===== config.mk =====
export PLATFORM = ihp-sg13g2
export DESIGN_NAME = debounced_switch_bank_flat
export DESIGN_NICKNAME = d
export VERILOG_FILES = /design/src/rtl/debounced_switch_bank_pkg.sv /design/src/rtl/debounced_switch_bank_if.sv /design/src/rtl/switch_debouncer.sv /design/src/rtl/debounced_switch_bank.sv /design/src/flat_wrapper.sv
export SDC_FILE = /design/constraint.sdc
export NUM_CORES = 1
export LEC_CHECK = 0
export BUFFER_PORTS_ARGS = -buffer_cell sg13g2_buf_2
export CAP_MARGIN = 30
export CORE_UTILIZATION = 40
export CTS_CLUSTER_SIZE = 6
export DETAILED_ROUTE_END_ITERATION = 10
export SLEW_MARGIN = 20
export SYNTH_ARGS = -nofsm -noshare
export SYNTH_HDL_FRONTEND = slang
export SYNTH_HIERARCHICAL = 1
export SYNTH_SLANG_ARGS = --single-unit

===== constraint.sdc =====
create_clock -name clk -period 1.49 [get_ports clk]
set_input_delay 0.2235 -clock clk [delete_from_list [all_inputs] [get_ports clk]]
set_output_delay 0.2235 -clock clk [all_outputs]
set_load 0.02 [all_outputs]

===== src/rtl/debounced_switch_bank_pkg.sv =====
// Shared definitions for the debounced switch bank: bus width, register
// offsets relative to BASE_ADDR, and the register-select encoding used by
// the address decoder.
package debounced_switch_bank_pkg;

   localparam int unsigned BUS_W     = 32;
   localparam int unsigned DATA0_OFF = 0;

   typedef enum logic [1:0] {
      SEL_NONE,
      SEL_DATA,
      SEL_STATUS,
      SEL_IRQ_EN
   } reg_sel_e;

   // Number of 32-bit data words needed to hold all switch bits.
   function automatic int unsigned calc_nw(input int unsigned num_banks,
                                           input int unsigned bank_w);
      return (num_banks * bank_w + BUS_W - 1) / BUS_W;
   endfunction

   // Byte offset of the STATUS register (directly after the data words).
   function automatic int unsigned status_off(input int unsigned nw);
      return 4 * nw;
   endfunction

   // Byte offset of the IRQ_EN register (after STATUS).
   function automatic int unsigned irq_en_off(input int unsigned nw);
      return 4 * (nw + 1);
   endfunction

endpackage


===== src/rtl/debounced_switch_bank_if.sv =====
// CPU bridge bus for the switch peripheral: byte address, write strobe,
// write data and combinational read data.
interface debounced_switch_bank_if;
   import debounced_switch_bank_pkg::*;

   logic [BUS_W-1:0] addr;
   logic             we;
   logic [BUS_W-1:0] wdata;
   logic [BUS_W-1:0] rdata;

   modport master (output addr, output we, output wdata, input rdata);
   modport slave  (input addr, input we, input wdata, output rdata);

endinterface


===== src/rtl/switch_debouncer.sv =====
// One switch bank: 2-flop synchroniser followed by a whole-bank debouncer.
// The bank vector must differ from the debounced value for DEBOUNCE_CYC
// consecutive cycles before it is adopted; any cycle of agreement restarts
// the count. 'changed' pulses on the edge where q is updated.
module switch_debouncer
   import debounced_switch_bank_pkg::*;
#(
   parameter int unsigned BANK_W       = 8,
   parameter int unsigned DEBOUNCE_CYC = 16
) (
   input  logic              clk,
   input  logic              reset,
   input  logic [BANK_W-1:0] d,
   output logic [BANK_W-1:0] q,
   output logic              changed
);

   localparam int unsigned     CNT_W    = $clog2(DEBOUNCE_CYC + 1);
   localparam logic [CNT_W-1:0] CNT_LAST = CNT_W'(DEBOUNCE_CYC - 1);

   logic [BANK_W-1:0] s1_q, s1_d;
   logic [BANK_W-1:0] s2_q, s2_d;
   logic [BANK_W-1:0] deb_q, deb_d;
   logic [CNT_W-1:0]  cnt_q, cnt_d;

   // Next-state: synchroniser shift and debounce counter / state update.
   always_comb begin
      s1_d    = d;
      s2_d    = s1_q;
      deb_d   = deb_q;
      cnt_d   = cnt_q;
      changed = 1'b0;
      if (s2_q == deb_q) begin
         cnt_d = '0;
      end else if (cnt_q == CNT_LAST) begin
         // Adopt whatever the bank shows now, even if it varied while counting.
         deb_d   = s2_q;
         cnt_d   = '0;
         changed = 1'b1;
      end else begin
         cnt_d = cnt_q + CNT_W'(1);
      end
   end

   // State registers; everything clears on reset so an aborted debounce leaves no trace.
   always_ff @(posedge clk) begin
      if (reset) begin
         s1_q  <= '0;
         s2_q  <= '0;
         deb_q <= '0;
         cnt_q <= '0;
      end else begin
         s1_q  <= s1_d;
         s2_q  <= s2_d;
         deb_q <= deb_d;
         cnt_q <= cnt_d;
      end
   end

   assign q = deb_q;

endmodule


===== src/rtl/debounced_switch_bank.sv =====
// Bus-mapped switch input peripheral. Each bank of (optionally active-low)
// pins is synchronised and debounced; the logical values are readable as
// packed data words, per-bank change flags latch into a W1C STATUS register
// and a maskable interrupt is raised from STATUS & IRQ_EN.
module debounced_switch_bank
   import debounced_switch_bank_pkg::*;
#(
   parameter int unsigned NUM_BANKS    = 8,
   parameter int unsigned BANK_W       = 8,
   parameter bit          ACTIVE_LOW   = 1'b1,
   parameter int unsigned DEBOUNCE_CYC = 16,
   parameter logic [31:0] BASE_ADDR    = 32'h7f2c
) (
   input  logic                          clk,
   input  logic                          reset,
   input  logic [NUM_BANKS*BANK_W-1:0]   dip_in,
   debounced_switch_bank_if.slave        bus,
   output logic [NUM_BANKS*BANK_W-1:0]   sw_state,
   output logic                          irq
);

   localparam int unsigned TOTAL_W = NUM_BANKS * BANK_W;
   localparam int unsigned NW      = calc_nw(NUM_BANKS, BANK_W);
   localparam logic [31:0] DATA_END  = 32'(DATA0_OFF + 4 * NW);
   localparam logic [31:0] STAT_OFF  = 32'(status_off(NW));
   localparam logic [31:0] IREN_OFF  = 32'(irq_en_off(NW));

   logic [TOTAL_W-1:0]   pins_log;
   logic [NUM_BANKS-1:0] changed;
   logic [NUM_BANKS-1:0] status_q, status_d;
   logic [NUM_BANKS-1:0] irq_en_q, irq_en_d;
   logic [NW*32-1:0]     data_pad;
   logic [31:0]          byte_off;
   logic [29:0]          word_idx;
   reg_sel_e             sel;
   logic                 unused_bits;

   // Only the word address and the low NUM_BANKS data bits are meaningful.
   assign unused_bits = ^{bus.addr[1:0], bus.wdata};

   assign pins_log = ACTIVE_LOW ? ~dip_in : dip_in;

   for (genvar i = 0; i < NUM_BANKS; i++) begin : g_bank
      switch_debouncer #(
         .BANK_W       (BANK_W),
         .DEBOUNCE_CYC (DEBOUNCE_CYC)
      ) u_deb (
         .clk     (clk),
         .reset   (reset),
         .d       (pins_log[i*BANK_W +: BANK_W]),
         .q       (sw_state[i*BANK_W +: BANK_W]),
         .changed (changed[i])
      );
   end

   // Address decode: classify the word address relative to BASE_ADDR.
   always_comb begin
      byte_off = {bus.addr[31:2], 2'b00} - {BASE_ADDR[31:2], 2'b00};
      word_idx = byte_off[31:2];
      sel      = SEL_NONE;
      if (bus.addr[31:2] >= BASE_ADDR[31:2]) begin
         if (byte_off < DATA_END) begin
            sel = SEL_DATA;
         end else if (byte_off == STAT_OFF) begin
            sel = SEL_STATUS;
         end else if (byte_off == IREN_OFF) begin
            sel = SEL_IRQ_EN;
         end
      end
   end

   // Read mux from registered state; data words are zero-padded above the last bank.
   always_comb begin
      data_pad              = '0;
      data_pad[TOTAL_W-1:0] = sw_state;
      bus.rdata             = '0;
      case (sel)
         SEL_DATA: begin
            for (int j = 0; j < int'(NW); j++) begin
               if (word_idx == 30'(j)) begin
                  bus.rdata = data_pad[j*32 +: 32];
               end
            end
         end
         SEL_STATUS: bus.rdata = 32'(status_q);
         SEL_IRQ_EN: bus.rdata = 32'(irq_en_q);
         default:    bus.rdata = '0;
      endcase
   end

   // Register writes: STATUS is write-1-to-clear with a new change flag taking priority.
   always_comb begin
      status_d = status_q;
      irq_en_d = irq_en_q;
      if (bus.we && (sel == SEL_STATUS)) begin
         status_d = status_q & ~bus.wdata[NUM_BANKS-1:0];
      end
      if (bus.we && (sel == SEL_IRQ_EN)) begin
         irq_en_d = bus.wdata[NUM_BANKS-1:0];
      end
      status_d = status_d | changed;
   end

   // STATUS and IRQ_EN registers.
   always_ff @(posedge clk) begin
      if (reset) begin
         status_q <= '0;
         irq_en_q <= '0;
      end else begin
         status_q <= status_d;
         irq_en_q <= irq_en_d;
      end
   end

   assign irq = |(status_q & irq_en_q);

endmodule


===== src/flat_wrapper.sv =====
// flat-port wrapper written by rule: the top's interface ports become plain ports
module debounced_switch_bank_flat import debounced_switch_bank_pkg::*;
#(
   parameter int unsigned NUM_BANKS    = 8,
   parameter int unsigned BANK_W       = 8,
   parameter bit          ACTIVE_LOW   = 1'b1,
   parameter int unsigned DEBOUNCE_CYC = 16,
   parameter logic [31:0] BASE_ADDR    = 32'h7f2c
)
  (clk, reset, dip_in, sw_state, irq, bus_addr, bus_we, bus_wdata, bus_rdata);
  debounced_switch_bank_if bus_i ();
  input  logic clk;
  input  logic reset;
  input  logic [NUM_BANKS*BANK_W-1:0] dip_in;
  output logic [NUM_BANKS*BANK_W-1:0] sw_state;
  output logic irq;
  input wire logic [$bits(bus_i.addr)-1:0] bus_addr;
  input wire logic [$bits(bus_i.we)-1:0] bus_we;
  input wire logic [$bits(bus_i.wdata)-1:0] bus_wdata;
  output wire logic [$bits(bus_i.rdata)-1:0] bus_rdata;
  assign bus_i.addr = bus_addr;
  assign bus_i.we = bus_we;
  assign bus_i.wdata = bus_wdata;
  assign bus_rdata = bus_i.rdata;
  debounced_switch_bank #(.NUM_BANKS(NUM_BANKS), .BANK_W(BANK_W), .ACTIVE_LOW(ACTIVE_LOW), .DEBOUNCE_CYC(DEBOUNCE_CYC), .BASE_ADDR(BASE_ADDR)) u_core (.clk(clk), .reset(reset), .dip_in(dip_in), .bus(bus_i), .sw_state(sw_state), .irq(irq));
endmodule

* Word level (Yosys, flattened, before mapping)
Index checks and enable logic that the tools add are counted.
Word-level totals: memories kept 0, bits in registers 248, input port bits 131, output and inout port bits 97, word-level logic and storage cells 124, bits in read-only memories 0, bits in latches 0, RAM bits 0
Cells by class: magnitude comparators 2, equal/unequal tests 22, add/sub/neg operators 9, reductions and logical operators 20, shifts and indexed selects 0, multiply operators 0, bitwise operators 13, divide/modulo/power cells 0, mux-type cells 24
Operators by type and width (count):
- $pmux 32 s3 | 1
- $eq 32x4->1 const B | 2
- $eq 8x8->1 | 8
- $mux 32 | 2
- $not 64->64 | 1
- $add 5x1->5 const B | 8
- $eq 5x4->1 const B | 8
- $lt 32x4->1 const B | 1
- $sub 32x15->32 const B | 1
- $eq 30x1->1 const B | 1
- $ge 30x13->1 const B | 1
- $logic_not 30->1 | 1
- $reduce_or 3->1 | 8
- $and 8x8->8 | 2
- $mux 1 | 16
- $reduce_and 2->1 | 8
- $mux 2 | 4
- $mux 8 | 1
- $not 1->1 | 8
- $not 8->8 | 1
- $or 8x8->8 | 1
- $reduce_or 8->1 | 1
- $eq 2x2->1 const B | 2
- $eq 2x1->1 const B | 1
- $logic_and 1x1->1 | 2

* Longest topological paths before layout
Gate-level depths: netlist (run 1).
depth in word-level cells 10, depth in mapped cells 6, mapped depth without buffers 5

* Modules after synthesis
The synthesis (run 1) kept the hierarchy.
By module, submodules not included:
- switch_debouncer | area each 2226.3 sq um, cells each 100, times used 8
- debounced_switch_bank | area each 2905.3 sq um, cells each 255, times used 1

* Worst setup path after synthesis (run 1)
Ideal clock, no wire load.
path kind input -> output, start in bus_addr[13], end out bus_rdata[11], data required time 1.266 ns, stages 6, arrival time 1.055 ns, buffers on the path 1, setup slack 0.211 ns, cells stage by stage nor2b_1 nand4_1 nor4_2 nand2_2 buf_1 nor2_1
Between the ends: cells in the longest elaborated chain, start to end 8
RTL lines:
- from (decl) | line flat_wrapper.sv:17 | input wire logic [$bits(bus_i.addr)-1:0] bus_addr;
- branches (longest 7 deep; another with $sub 32x15->32)
- $pmux 32 s3 (*) | line debounced_switch_bank.sv:77 | case (sel)
- to (decl) | line flat_wrapper.sv:20 | output wire logic [$bits(bus_i.rdata)-1:0] bus_rdata;
Every way passes the cells marked *.

* Final worst setup path (run 1)
start in bus_addr[20], end out bus_rdata[27]
Same word-level chain as after synthesis.

==> flow_summary.json, run 1 <==
{
  "mostFrequentLayoutCells": "nor2b_1 (281), dfrbpq_1 (248), tiehi (248)",
  "drv_fanout": 0,
  "layout_min_cycle_time_ns": 1.54,
  "tap_cells": 0,
  "p_per_area_nw_per_um2": 619,
  "overflow": 0,
  "peakVddDrop_v": 0.00733,
  "first_pass_iters": 4,
  "critPathBufInv": 4,
  "cp.depth": 9,
  "cp.required_ns": 1.27,
  "min_path_cells": 3,
  "yosys_warnings": 12,
  "hold_violations": 0,
  "first_global_vias": 8167,
  "r2r_slack_ns": 0.25,
  "rsz0062_at_grt": "true",
  "syn_to_final_growth_pct": 33.9,
  "drt-total-wl_um": 36900,
  "synth_cells": 1055,
  "drc": 0,
  "gp_congestion": 0.524,
  "drtIter0Drc": 321,
  "violations": "setup timing",
  "vias_per_cell": 4.87,
  "antenna_found_initial": 0,
  "io_pins": 228,
  "critPathLaunchType": "input port",
  "synth_cell_types": 32,
  "finalSetupViolCount": 27,
  "die_w_um": 263,
  "dieArea_um2": 68900,
  "crit_type": "in -> out",
  "leakagePower_uw": 1.62,
  "cp-end-kind": "output port",
  "cts_hold_buf": 0,
  "cts_sinks": 248,
  "final_common_cell": "nor2b_1",
  "max-cap-violations": 0,
  "clock_path_buffers": 3,
  "slowest_delay_ns": 0.20,
  "antenna_left": 0,
  "avgSynthCellArea_um2": 19.6,
  "ys_ff_latch": 248,
  "report.final.slew_viol_count": 0,
  "yosysSeqAreaShare_pct": 58.6,
  "n_antenna_cell": 0,
  "coreArea_um2": 50600,
  "drive_gt1_share_pct": 21.9,
  "netlist_area_um2": 20700,
  "cp_max_fo": 8,
  "critPathArrivalTime_ns": 1.32,
  "period_share_pct": 104,
  "reg2reg_depth": 5,
  "h-tree-depth": 3,
  "outcome": "complete, but fails checks",
  "fmaxAchievable_mhz": 648,
  "cts-root-buf": "buf_8",
  "wire_per_inst_um": 23.0,
  "fin_total_pwr_uw": 17200,
  "dp_hpwl_um": 28600,
  "hp-class": "in -> reg",
  "setup_tns_ns": -0.820,
  "cts_tree": "done",
  "cts_buffers": 51,
  "fin_nets": 1725,
  "cp_top_family": "simple AND/OR/NAND/NOR gates",
  "whs_ns": 0.0780,
  "postLayoutCoreUtil_pct": 54.8,
  "io_buffer_count": 201,
  "tightest_slew_ns": 0.298,
  "critPathSlowestCell": "nand3_1",
  "grt_pass1_wl_um": 55900,
  "start_util_pct": 40.9,
  "grt_max_degree": 9,
  "final.setup.worst_slack_ns": -0.0531,
  "grt_use_total_pct": 6.93,
  "die_h_um": 263,
  "vias": 7787,
  "clkLatencyLatePin_ns": 0.31,
  "clk_pin_slew_ns": 0.02,
  "finClkSkew_ns": 0.00994,
  "path_cells": "buf_16 > nor4_2 > nand3_1 > nor4_2 > nand2_2 > buf_8 > buf_16 > nor2_2 > buf_8",
  "rows": 59,
  "relSlewSlack_pct": 88.1
}
[worst min-delay path: cells and delay by family]
family / cells / cell delay [ns]
simple gates: 1 / 0.06
buf+inv: 2 / 0.07
[area by class of cell]
type	instances	area, µm²
Clock buffer	57	2390
Multi-Input combinational cell	676	7750
Fill cell	2740	22900
Inverter	69	377
Timing Repair Buffer	300	3260
Sequential cell	248	12100
Tie cell	248	1800
Clock inverter	1	10.9
[worst paths after layout]
kind | start | end
max | bus_addr[20] | bus_rdata[27]
min | dip_in[37] | u_core/g_bank[4].u_deb/s1_q[5]
max reg2reg | u_core/g_bank[7].u_deb/q[0] | u_core/g_bank[7].u_deb/q[0]
min reg2reg | u_core/g_bank[7].u_deb/s1_q[3] | u_core/g_bank[7].u_deb/s2_q[3]
[synthesized netlist by cell type]
library cell / n / share of area (%)
nor2b_1: 281 / 12
dfrbpq_1: 248 / 59
mux2_1: 80 / 7.0
xor2_1: 80 / 5.6
inv_1: 68 / 1.8
nor2_1: 64 / 2.2
buf_1: 41 / 1.4
a22oi_1: 36 / 1.9
nand2_1: 26 / 0.91
a21oi_1: 17 / 0.74
nor4_2: 17 / 1.8
nand4_1: 12 / 0.63
nand3_1: 9 / 0.39
tiehi: 9 / 0.32
xnor2_1: 9 / 0.63
a21o_1: 8 / 0.49
a21oi_2: 8 / 0.56
buf_8: 8 / 0.91
o21ai_1: 8 / 0.35
or2_1: 8 / 0.35
buf_2: 3 / 0.13
nor3_2: 3 / 0.24
nor2_2: 2 / 0.11
nor4_1: 2 / 0.11
and2_1: 1 / 0.044
and4_1: 1 / 0.070
buf_4: 1 / 0.070
inv_2: 1 / 0.035
nand2_2: 1 / 0.053
nand2b_1: 1 / 0.044
nor3_1: 1 / 0.044
or4_1: 1 / 0.070
[cell families (layout without fill, tap and decap cells)]
| family | after synthesis | in the layout | synth area share (%) |
|---|---|---|---|
| XOR/XNOR | 89 | 89 | 6.24 |
| buffers and inverters | 122 | 427 | 4.37 |
| multiplexers | 80 | 80 | 7.01 |
| flip-flops | 248 | 248 | 58.6 |
| other | 9 | 248 | 0.315 |
| AO/OA/AOI/OAI | 77 | 77 | 4.03 |
| AND/OR/NAND/NOR | 430 | 430 | 19.4 |
[routing by layer]
layer | track usage [%] | vias up | routed length, µm
Metal1 | - | 4428 | -
Metal2 | 17.6 | 3304 | 20900
Metal3 | 10.8 | 55 | 15300
Metal4 | 0.0500 | 0 | 617
Metal5 | 0 | - | 0
[per-stage QoR]
| stage | worst slack [ns] | area (µm²) | instances |
|---|---|---|---|
| 2_1_floorplan | 0.211 | 22500 | 1294 |
| 3_3_place_gp | -0.151 | 24600 | 1535 |
| 3_5_place_dp | -0.179 | 24600 | 1535 |
| 4_1_cts | -0.171 | 27300 | 1597 |
| 5_1_grt | -0.196 | 27700 | 1599 |
| 6_report | -0.0531 | 27700 | 1599 |
[repair_timing]
action	in CTS	in global routing
setup buffers	4	2
gates resized for setup	33	38
pin swaps	9	21
endpoints found under the setup margin	32	32
[where the power goes]
group	switching (µW)	internal, µW
clock	2170	5090
combinational	296	305
sequential	69.4	9240
[state kept, by name, summed over array words and instances (netlist names)]
name and cells:
u_core/g_bank.u_deb/q 64, u_core/status_q 8, u_core/g_bank.u_deb/s2_q 64, u_core/irq_en_q 8
u_core/g_bank.u_deb/cnt_q 40, u_core/g_bank.u_deb/s1_q 64
Note: power is estimated with default switching activity, not from simulation.
==> inputs of run 2 (changes only) <==
--- a/config.mk
+++ b/config.mk
@@ -7,10 +7,11 @@
 export LEC_CHECK = 0
 export BUFFER_PORTS_ARGS = -buffer_cell sg13g2_buf_2
 export CAP_MARGIN = 30
+export CORE_ASPECT_RATIO = 0.6
 export CORE_UTILIZATION = 40
 export CTS_CLUSTER_SIZE = 6
 export DETAILED_ROUTE_END_ITERATION = 10
-export SLEW_MARGIN = 20
+export SLEW_MARGIN = 5
 export SYNTH_ARGS = -nofsm -noshare
 export SYNTH_HDL_FRONTEND = slang
 export SYNTH_HIERARCHICAL = 1
==> flow_summary.json, run 2 (synthesis gave the netlist of run 1 again) <==
{
  "p_per_area_nw_per_um2": 635,
  "drt-total-wl_um": 37500,
  "placedInstanceArea_um2": 24600,
  "switching_share_pct": 14.8,
  "place_ws_ns": -0.0503,
  "antenna_left": 0,
  "die_w_um": 329,
  "first_pass_iters": 6,
  "multiInputGateArea_um2": 7710,
  "p_int_uw": 15100,
  "final_common_cell": "nor2b_1",
  "io_buffer_count": 201,
  "cp.required_ns": 1.27,
  "cts_tree": "done",
  "vias_per_cell": 4.87,
  "clk_pin_slew_ns": 0.02,
  "violations": "setup timing",
  "report.final.slew_viol_count": 0,
  "syn_to_final_growth_pct": 34.7,
  "finClkSkew_ns": 0.00576,
  "max-cap-violations": 0,
  "antenna_found_initial": 0,
  "seq_power_share_pct": 52.5,
  "drive_gt1_share_pct": 22.3,
  "hold_violations": 0,
  "placed_cells_incl_taps": 1531,
  "rows": 46,
  "final.setup.worst_slack_ns": -0.0365,
  "grt_max_degree": 9,
  "critPathLaunchType": "input port",
  "cp-end-kind": "output port",
  "cts_hold_buf": 0,
  "clock_path_buffers": 3,
  "layout_min_cycle_time_ns": 1.53,
  "cts-root-buf": "buf_16",
  "finalSetupViolCount": 19,
  "vias": 7757,
  "grt_pass1_wl_um": 57300,
  "cp_max_fo": 4,
  "overflow": 0,
  "drtIter0Drc": 211,
  "period_share_pct": 102,
  "n_antenna_cell": 0,
  "outcome": "complete, but fails checks",
  "combPwrFrac_pct": 3.4,
  "clkLatencyLatePin_ns": 0.27,
  "final_area_um2": 27900,
  "critPathArrivalTime_ns": 1.30,
  "cts_sinks": 248,
  "relSlewSlack_pct": 90.2,
  "die_h_um": 211,
  "regArea_um2": 12100,
  "cts_buffers": 51,
  "dieArea_um2": 69500,
  "grt_use_total_pct": 6.97,
  "tap_cells": 0,
  "wirelength_metal2_um": 21400,
  "io_pins": 228,
  "p_switching_uw": 2630,
  "tightest_slew_ns": 0.246,
  "mostFrequentLayoutCells": "nor2b_1 (280), dfrbpq_1 (248), tiehi (248)",
  "drv_fanout": 0,
  "wl_metal4_um": 104,
  "first_global_vias": 8341,
  "start_util_pct": 40.6,
  "peakVddDrop_v": 0.0126,
  "coreArea_um2": 51000,
  "wire_per_inst_um": 23.5,
  "fin_nets": 1720,
  "fillers": 2734,
  "fmaxAchievable_mhz": 655,
  "dr_wl_metal3_um": 16000,
  "rsz0062_at_grt": "true",
  "gp_congestion": 0.502,
  "hp-class": "in -> reg",
  "leakagePower_uw": 1.64,
  "layout.cells.non_filler": 1594,
  "drc": 0,
  "whs_ns": 0.129,
  "dp_hpwl_um": 28900,
  "h-tree-depth": 3,
  "crit_type": "in -> out",
  "pwr-share-clk_pct": 44.1
}
-- run 2: changes by cell type in the layout (fill, tap and decap cells not counted), moves of 4 or more --
cell,delta
buf_2,+8
buf_16,+8
buf_1,-17
a21oi_1,+8
a21oi_2,-8
buf_8,-4
-- run 2: final timing paths --
kind                                  startpoint                        endpoint  slack (ns)  cells past startpoint
setup / recovery                    bus_addr[21]                   bus_rdata[13]       -0.04                      9
setup reg to reg     u_core/g_bank[4].u_deb/q[4]     u_core/g_bank[4].u_deb/q[4]        0.29                      5
hold / removal                         dip_in[0]  u_core/g_bank[0].u_deb/s1_q[0]        0.13                      3
hold reg to reg   u_core/g_bank[3].u_deb/s1_q[2]  u_core/g_bank[3].u_deb/s2_q[2]        0.25                      1
-- run 2: repair_timing --
action                     4_1_cts  5_1_grt
setup buffers                    3        2
resized for setup                6       60
pin swaps                        2       26
setup endpoints to repair       28       32
-- run 2: routing by layer --
layer	GRT usage (%)	up-vias	part of all wire [%]
Metal5	0	-	0
Metal4	0.0368	0	0.28
Metal3	11.5	16	43
Metal2	16.9	3332	57
Metal1	-	4409	-
-- run 2: through the flow --
| step | setup TNS (ns) | util [%] | total power (µW) |
|---|---|---|---|
| floorplan | 0 | - | 9750 |
| global placement | -0.142 | 48.3 | 9950 |
| detailed placement | -0.486 | 48.3 | 9970 |
| CTS | -0.00790 | 53.5 | 17800 |
| global route | -3.14 | 54.7 | 18200 |
| finish | -0.242 | 54.7 | 17700 |
-- run 2: power by group through the flow --
stage | sequential, µW | clock, µW | combinational, µW
after detailed placement | 9380 | 0 | 590
after floorplan | 9360 | 0 | 395
after CTS | 9310 | 7940 | 594
after global placement | 9370 | 0 | 580
after global routing | 9320 | 8210 | 678
final | 9310 | 7810 | 608
-- run 2: area by class of cell --
cell class	count	share of cell area, %
inverter	69	1.35
timing repair buffer	295	11.8
clock buffer	57	9.26
clock inverter	1	0.0390
tie	248	6.45
sequential	248	43.5
multi-input combinational	676	27.6
-- run 2: worst max-delay path, cell delays in order --
cell	delay (ns)
buf_2	0.07
nor4_2	0.16
nand3_1	0.13
nor4_2	0.19
nand2_2	0.14
buf_8	0.13
buf_8	0.08
nor2_1	0.07
buf_2	0.12
==> inputs of run 3 (changes only) <==
--- a/config.mk
+++ b/config.mk
@@ -8,9 +8,11 @@
 export BUFFER_PORTS_ARGS = -buffer_cell sg13g2_buf_2
 export CAP_MARGIN = 30
 export CORE_ASPECT_RATIO = 0.6
+export CORE_MARGIN = 20
 export CORE_UTILIZATION = 40
 export CTS_CLUSTER_SIZE = 6
 export DETAILED_ROUTE_END_ITERATION = 10
+export REMOVE_ABC_BUFFERS = 1
 export SLEW_MARGIN = 5
 export SYNTH_ARGS = -nofsm -noshare
 export SYNTH_HDL_FRONTEND = slang
==> flow_summary.json, run 3 (synthesis gave the netlist of run 1 again) <==
{
  "start_util_pct": 41.5,
  "placed_cells_incl_taps": 1539,
  "tightest_slew_ns": 0.294,
  "drt-total-wl_um": 39400,
  "gp_congestion": 0.555,
  "clock_path_buffers": 3,
  "p_per_area_nw_per_um2": 631,
  "multiInputGateArea_um2": 7750,
  "path_cells": "buf_8 > nor4_2 > nand3_1 > buf_4 > nor4_2 > nand2_2 > buf_8 > buf_16 > nor2_2 > buf_8",
  "clkLatencyLatePin_ns": 0.27,
  "antenna_left": 0,
  "relSlewSlack_pct": 88.3,
  "cp.required_ns": 1.27,
  "report.final.slew_viol_count": 0,
  "leakagePower_uw": 1.57,
  "critPathSlowestCell": "nand3_1",
  "cts-root-buf": "buf_16",
  "critPathArrivalTime_ns": 1.31,
  "final.setup.worst_slack_ns": -0.0437,
  "syn_to_final_growth_pct": 36.0,
  "cts_buffers": 51,
  "n_antenna_cell": 0,
  "grt_pass1_wl_um": 60400,
  "cp_max_fo": 8,
  "drc": 0,
  "finalSetupViolCount": 32,
  "critPathLaunchType": "input port",
  "io_pins": 228,
  "regArea_um2": 12100,
  "finClkSkew_ns": 0.00614,
  "cts_tree": "done",
  "first_global_vias": 8453,
  "layout.cells.non_filler": 1601,
  "rows": 45,
  "cts_hold_buf": 0,
  "die_h_um": 216,
  "grt_use_total_pct": 7.15,
  "drtIter0Drc": 213,
  "coreArea_um2": 49900,
  "first_pass_iters": 4,
  "fmaxAchievable_mhz": 652,
  "mostFrequentLayoutCells": "nor2b_1 (281), dfrbpq_1 (248), tiehi (248)",
  "overflow": 0,
  "cts_sinks": 248,
  "r2r_slack_ns": 0.24,
  "outcome": "complete, but fails checks",
  "crit_type": "in -> out",
  "rsz0062_at_grt": "true",
  "wire_per_inst_um": 24.6,
  "final_common_cell": "nor2b_1",
  "peakVddDrop_v": 0.00591,
  "hold_violations": 0,
  "h-tree-depth": 3,
  "postLayoutCoreUtil_pct": 56.5,
  "dp_hpwl_um": 30700,
  "tap_cells": 0,
  "dieArea_um2": 72200,
  "io_buffer_count": 201,
  "fillers": 2595,
  "max-cap-violations": 0,
  "violations": "setup timing",
  "clk_pin_slew_ns": 0.02,
  "slowest_delay_ns": 0.15,
  "layout_min_cycle_time_ns": 1.53,
  "die_w_um": 334,
  "hp-class": "in -> reg",
  "cp-end-kind": "output port",
  "fin_nets": 1727,
  "vias": 7738,
  "cp_common_cell": "buf_8",
  "drive_gt1_share_pct": 22.6,
  "antenna_found_initial": 0,
  "period_share_pct": 103,
  "vias_per_cell": 4.83,
  "grt_max_degree": 9,
  "drv_fanout": 0
}
[run 3: final cells by class]
class,instances,share of cell area (%)
clock inverter,1,0.0386
clock buffer,57,9.18
sequential,248,43.1
multi-input combinational,676,27.5
tie,248,6.39
inverter,69,1.34
timing repair buffer,302,12.4
[run 3: what timing repair did]
| action | CTS | global route |
|---|---|---|
| setup buffers | 4 | 0 |
| gates resized for setup | 73 | 7 |
| setup endpoints to repair | 32 | 32 |
| pin swaps | 25 | 5 |
| gates cloned | 0 | 0 |
[run 3: path summary, 6_finish.rpt]
| kind | startpoint | endpoint | depth (start not counted) |
|---|---|---|---|
| setup / recovery | bus_addr[22] | bus_rdata[17] | 10 |
| hold / removal | dip_in[40] | u_core/g_bank[5].u_deb/s1_q[0] | 3 |
| setup reg to reg | u_core/g_bank[6].u_deb/cnt_q[0] | u_core/g_bank[6].u_deb/q[5] | 5 |
| hold reg to reg | u_core/g_bank[5].u_deb/s1_q[4] | u_core/g_bank[5].u_deb/s2_q[4] | 1 |
[run 3: critical path, delay by kind of cell]
family        cells  cell delay [ns]
simple gates      5             0.59
buf+inv           5             0.49
[run 3: report_power, final]
group          switching, µW  internal (µW)
Clock                   2290           5550
Combinational            310            314
Sequential              67.6           9240
Total                   2670          15100
[run 3: routing by layer]
layer	up-vias	wire length, µm	global-route usage [%]
Metal1	4435	-	-
Metal2	3248	20800	16.5
Metal3	55	18200	12.4
Metal4	0	378	0.0234
Metal5	-	0	0
[run 3: through the flow]
stage | cell area (µm²) | worst slack [ns] | setup TNS [ns] | total power, µW | hold slack (ns)
3_3_place_gp | 24700 | -0.106 | -2.34 | 9960 | 0.247
3_5_place_dp | 24700 | -0.153 | -3.01 | 9980 | 0.248
2_1_floorplan | 21900 | 0.0643 | 0 | 9690 | 0.243
4_1_cts | 28100 | -0.114 | -2.75 | 17900 | 0.0781
6_report | 28200 | -0.0437 | -0.639 | 17800 | 0.125
5_1_grt | 28200 | -0.155 | -3.46 | 18200 | 0.0874
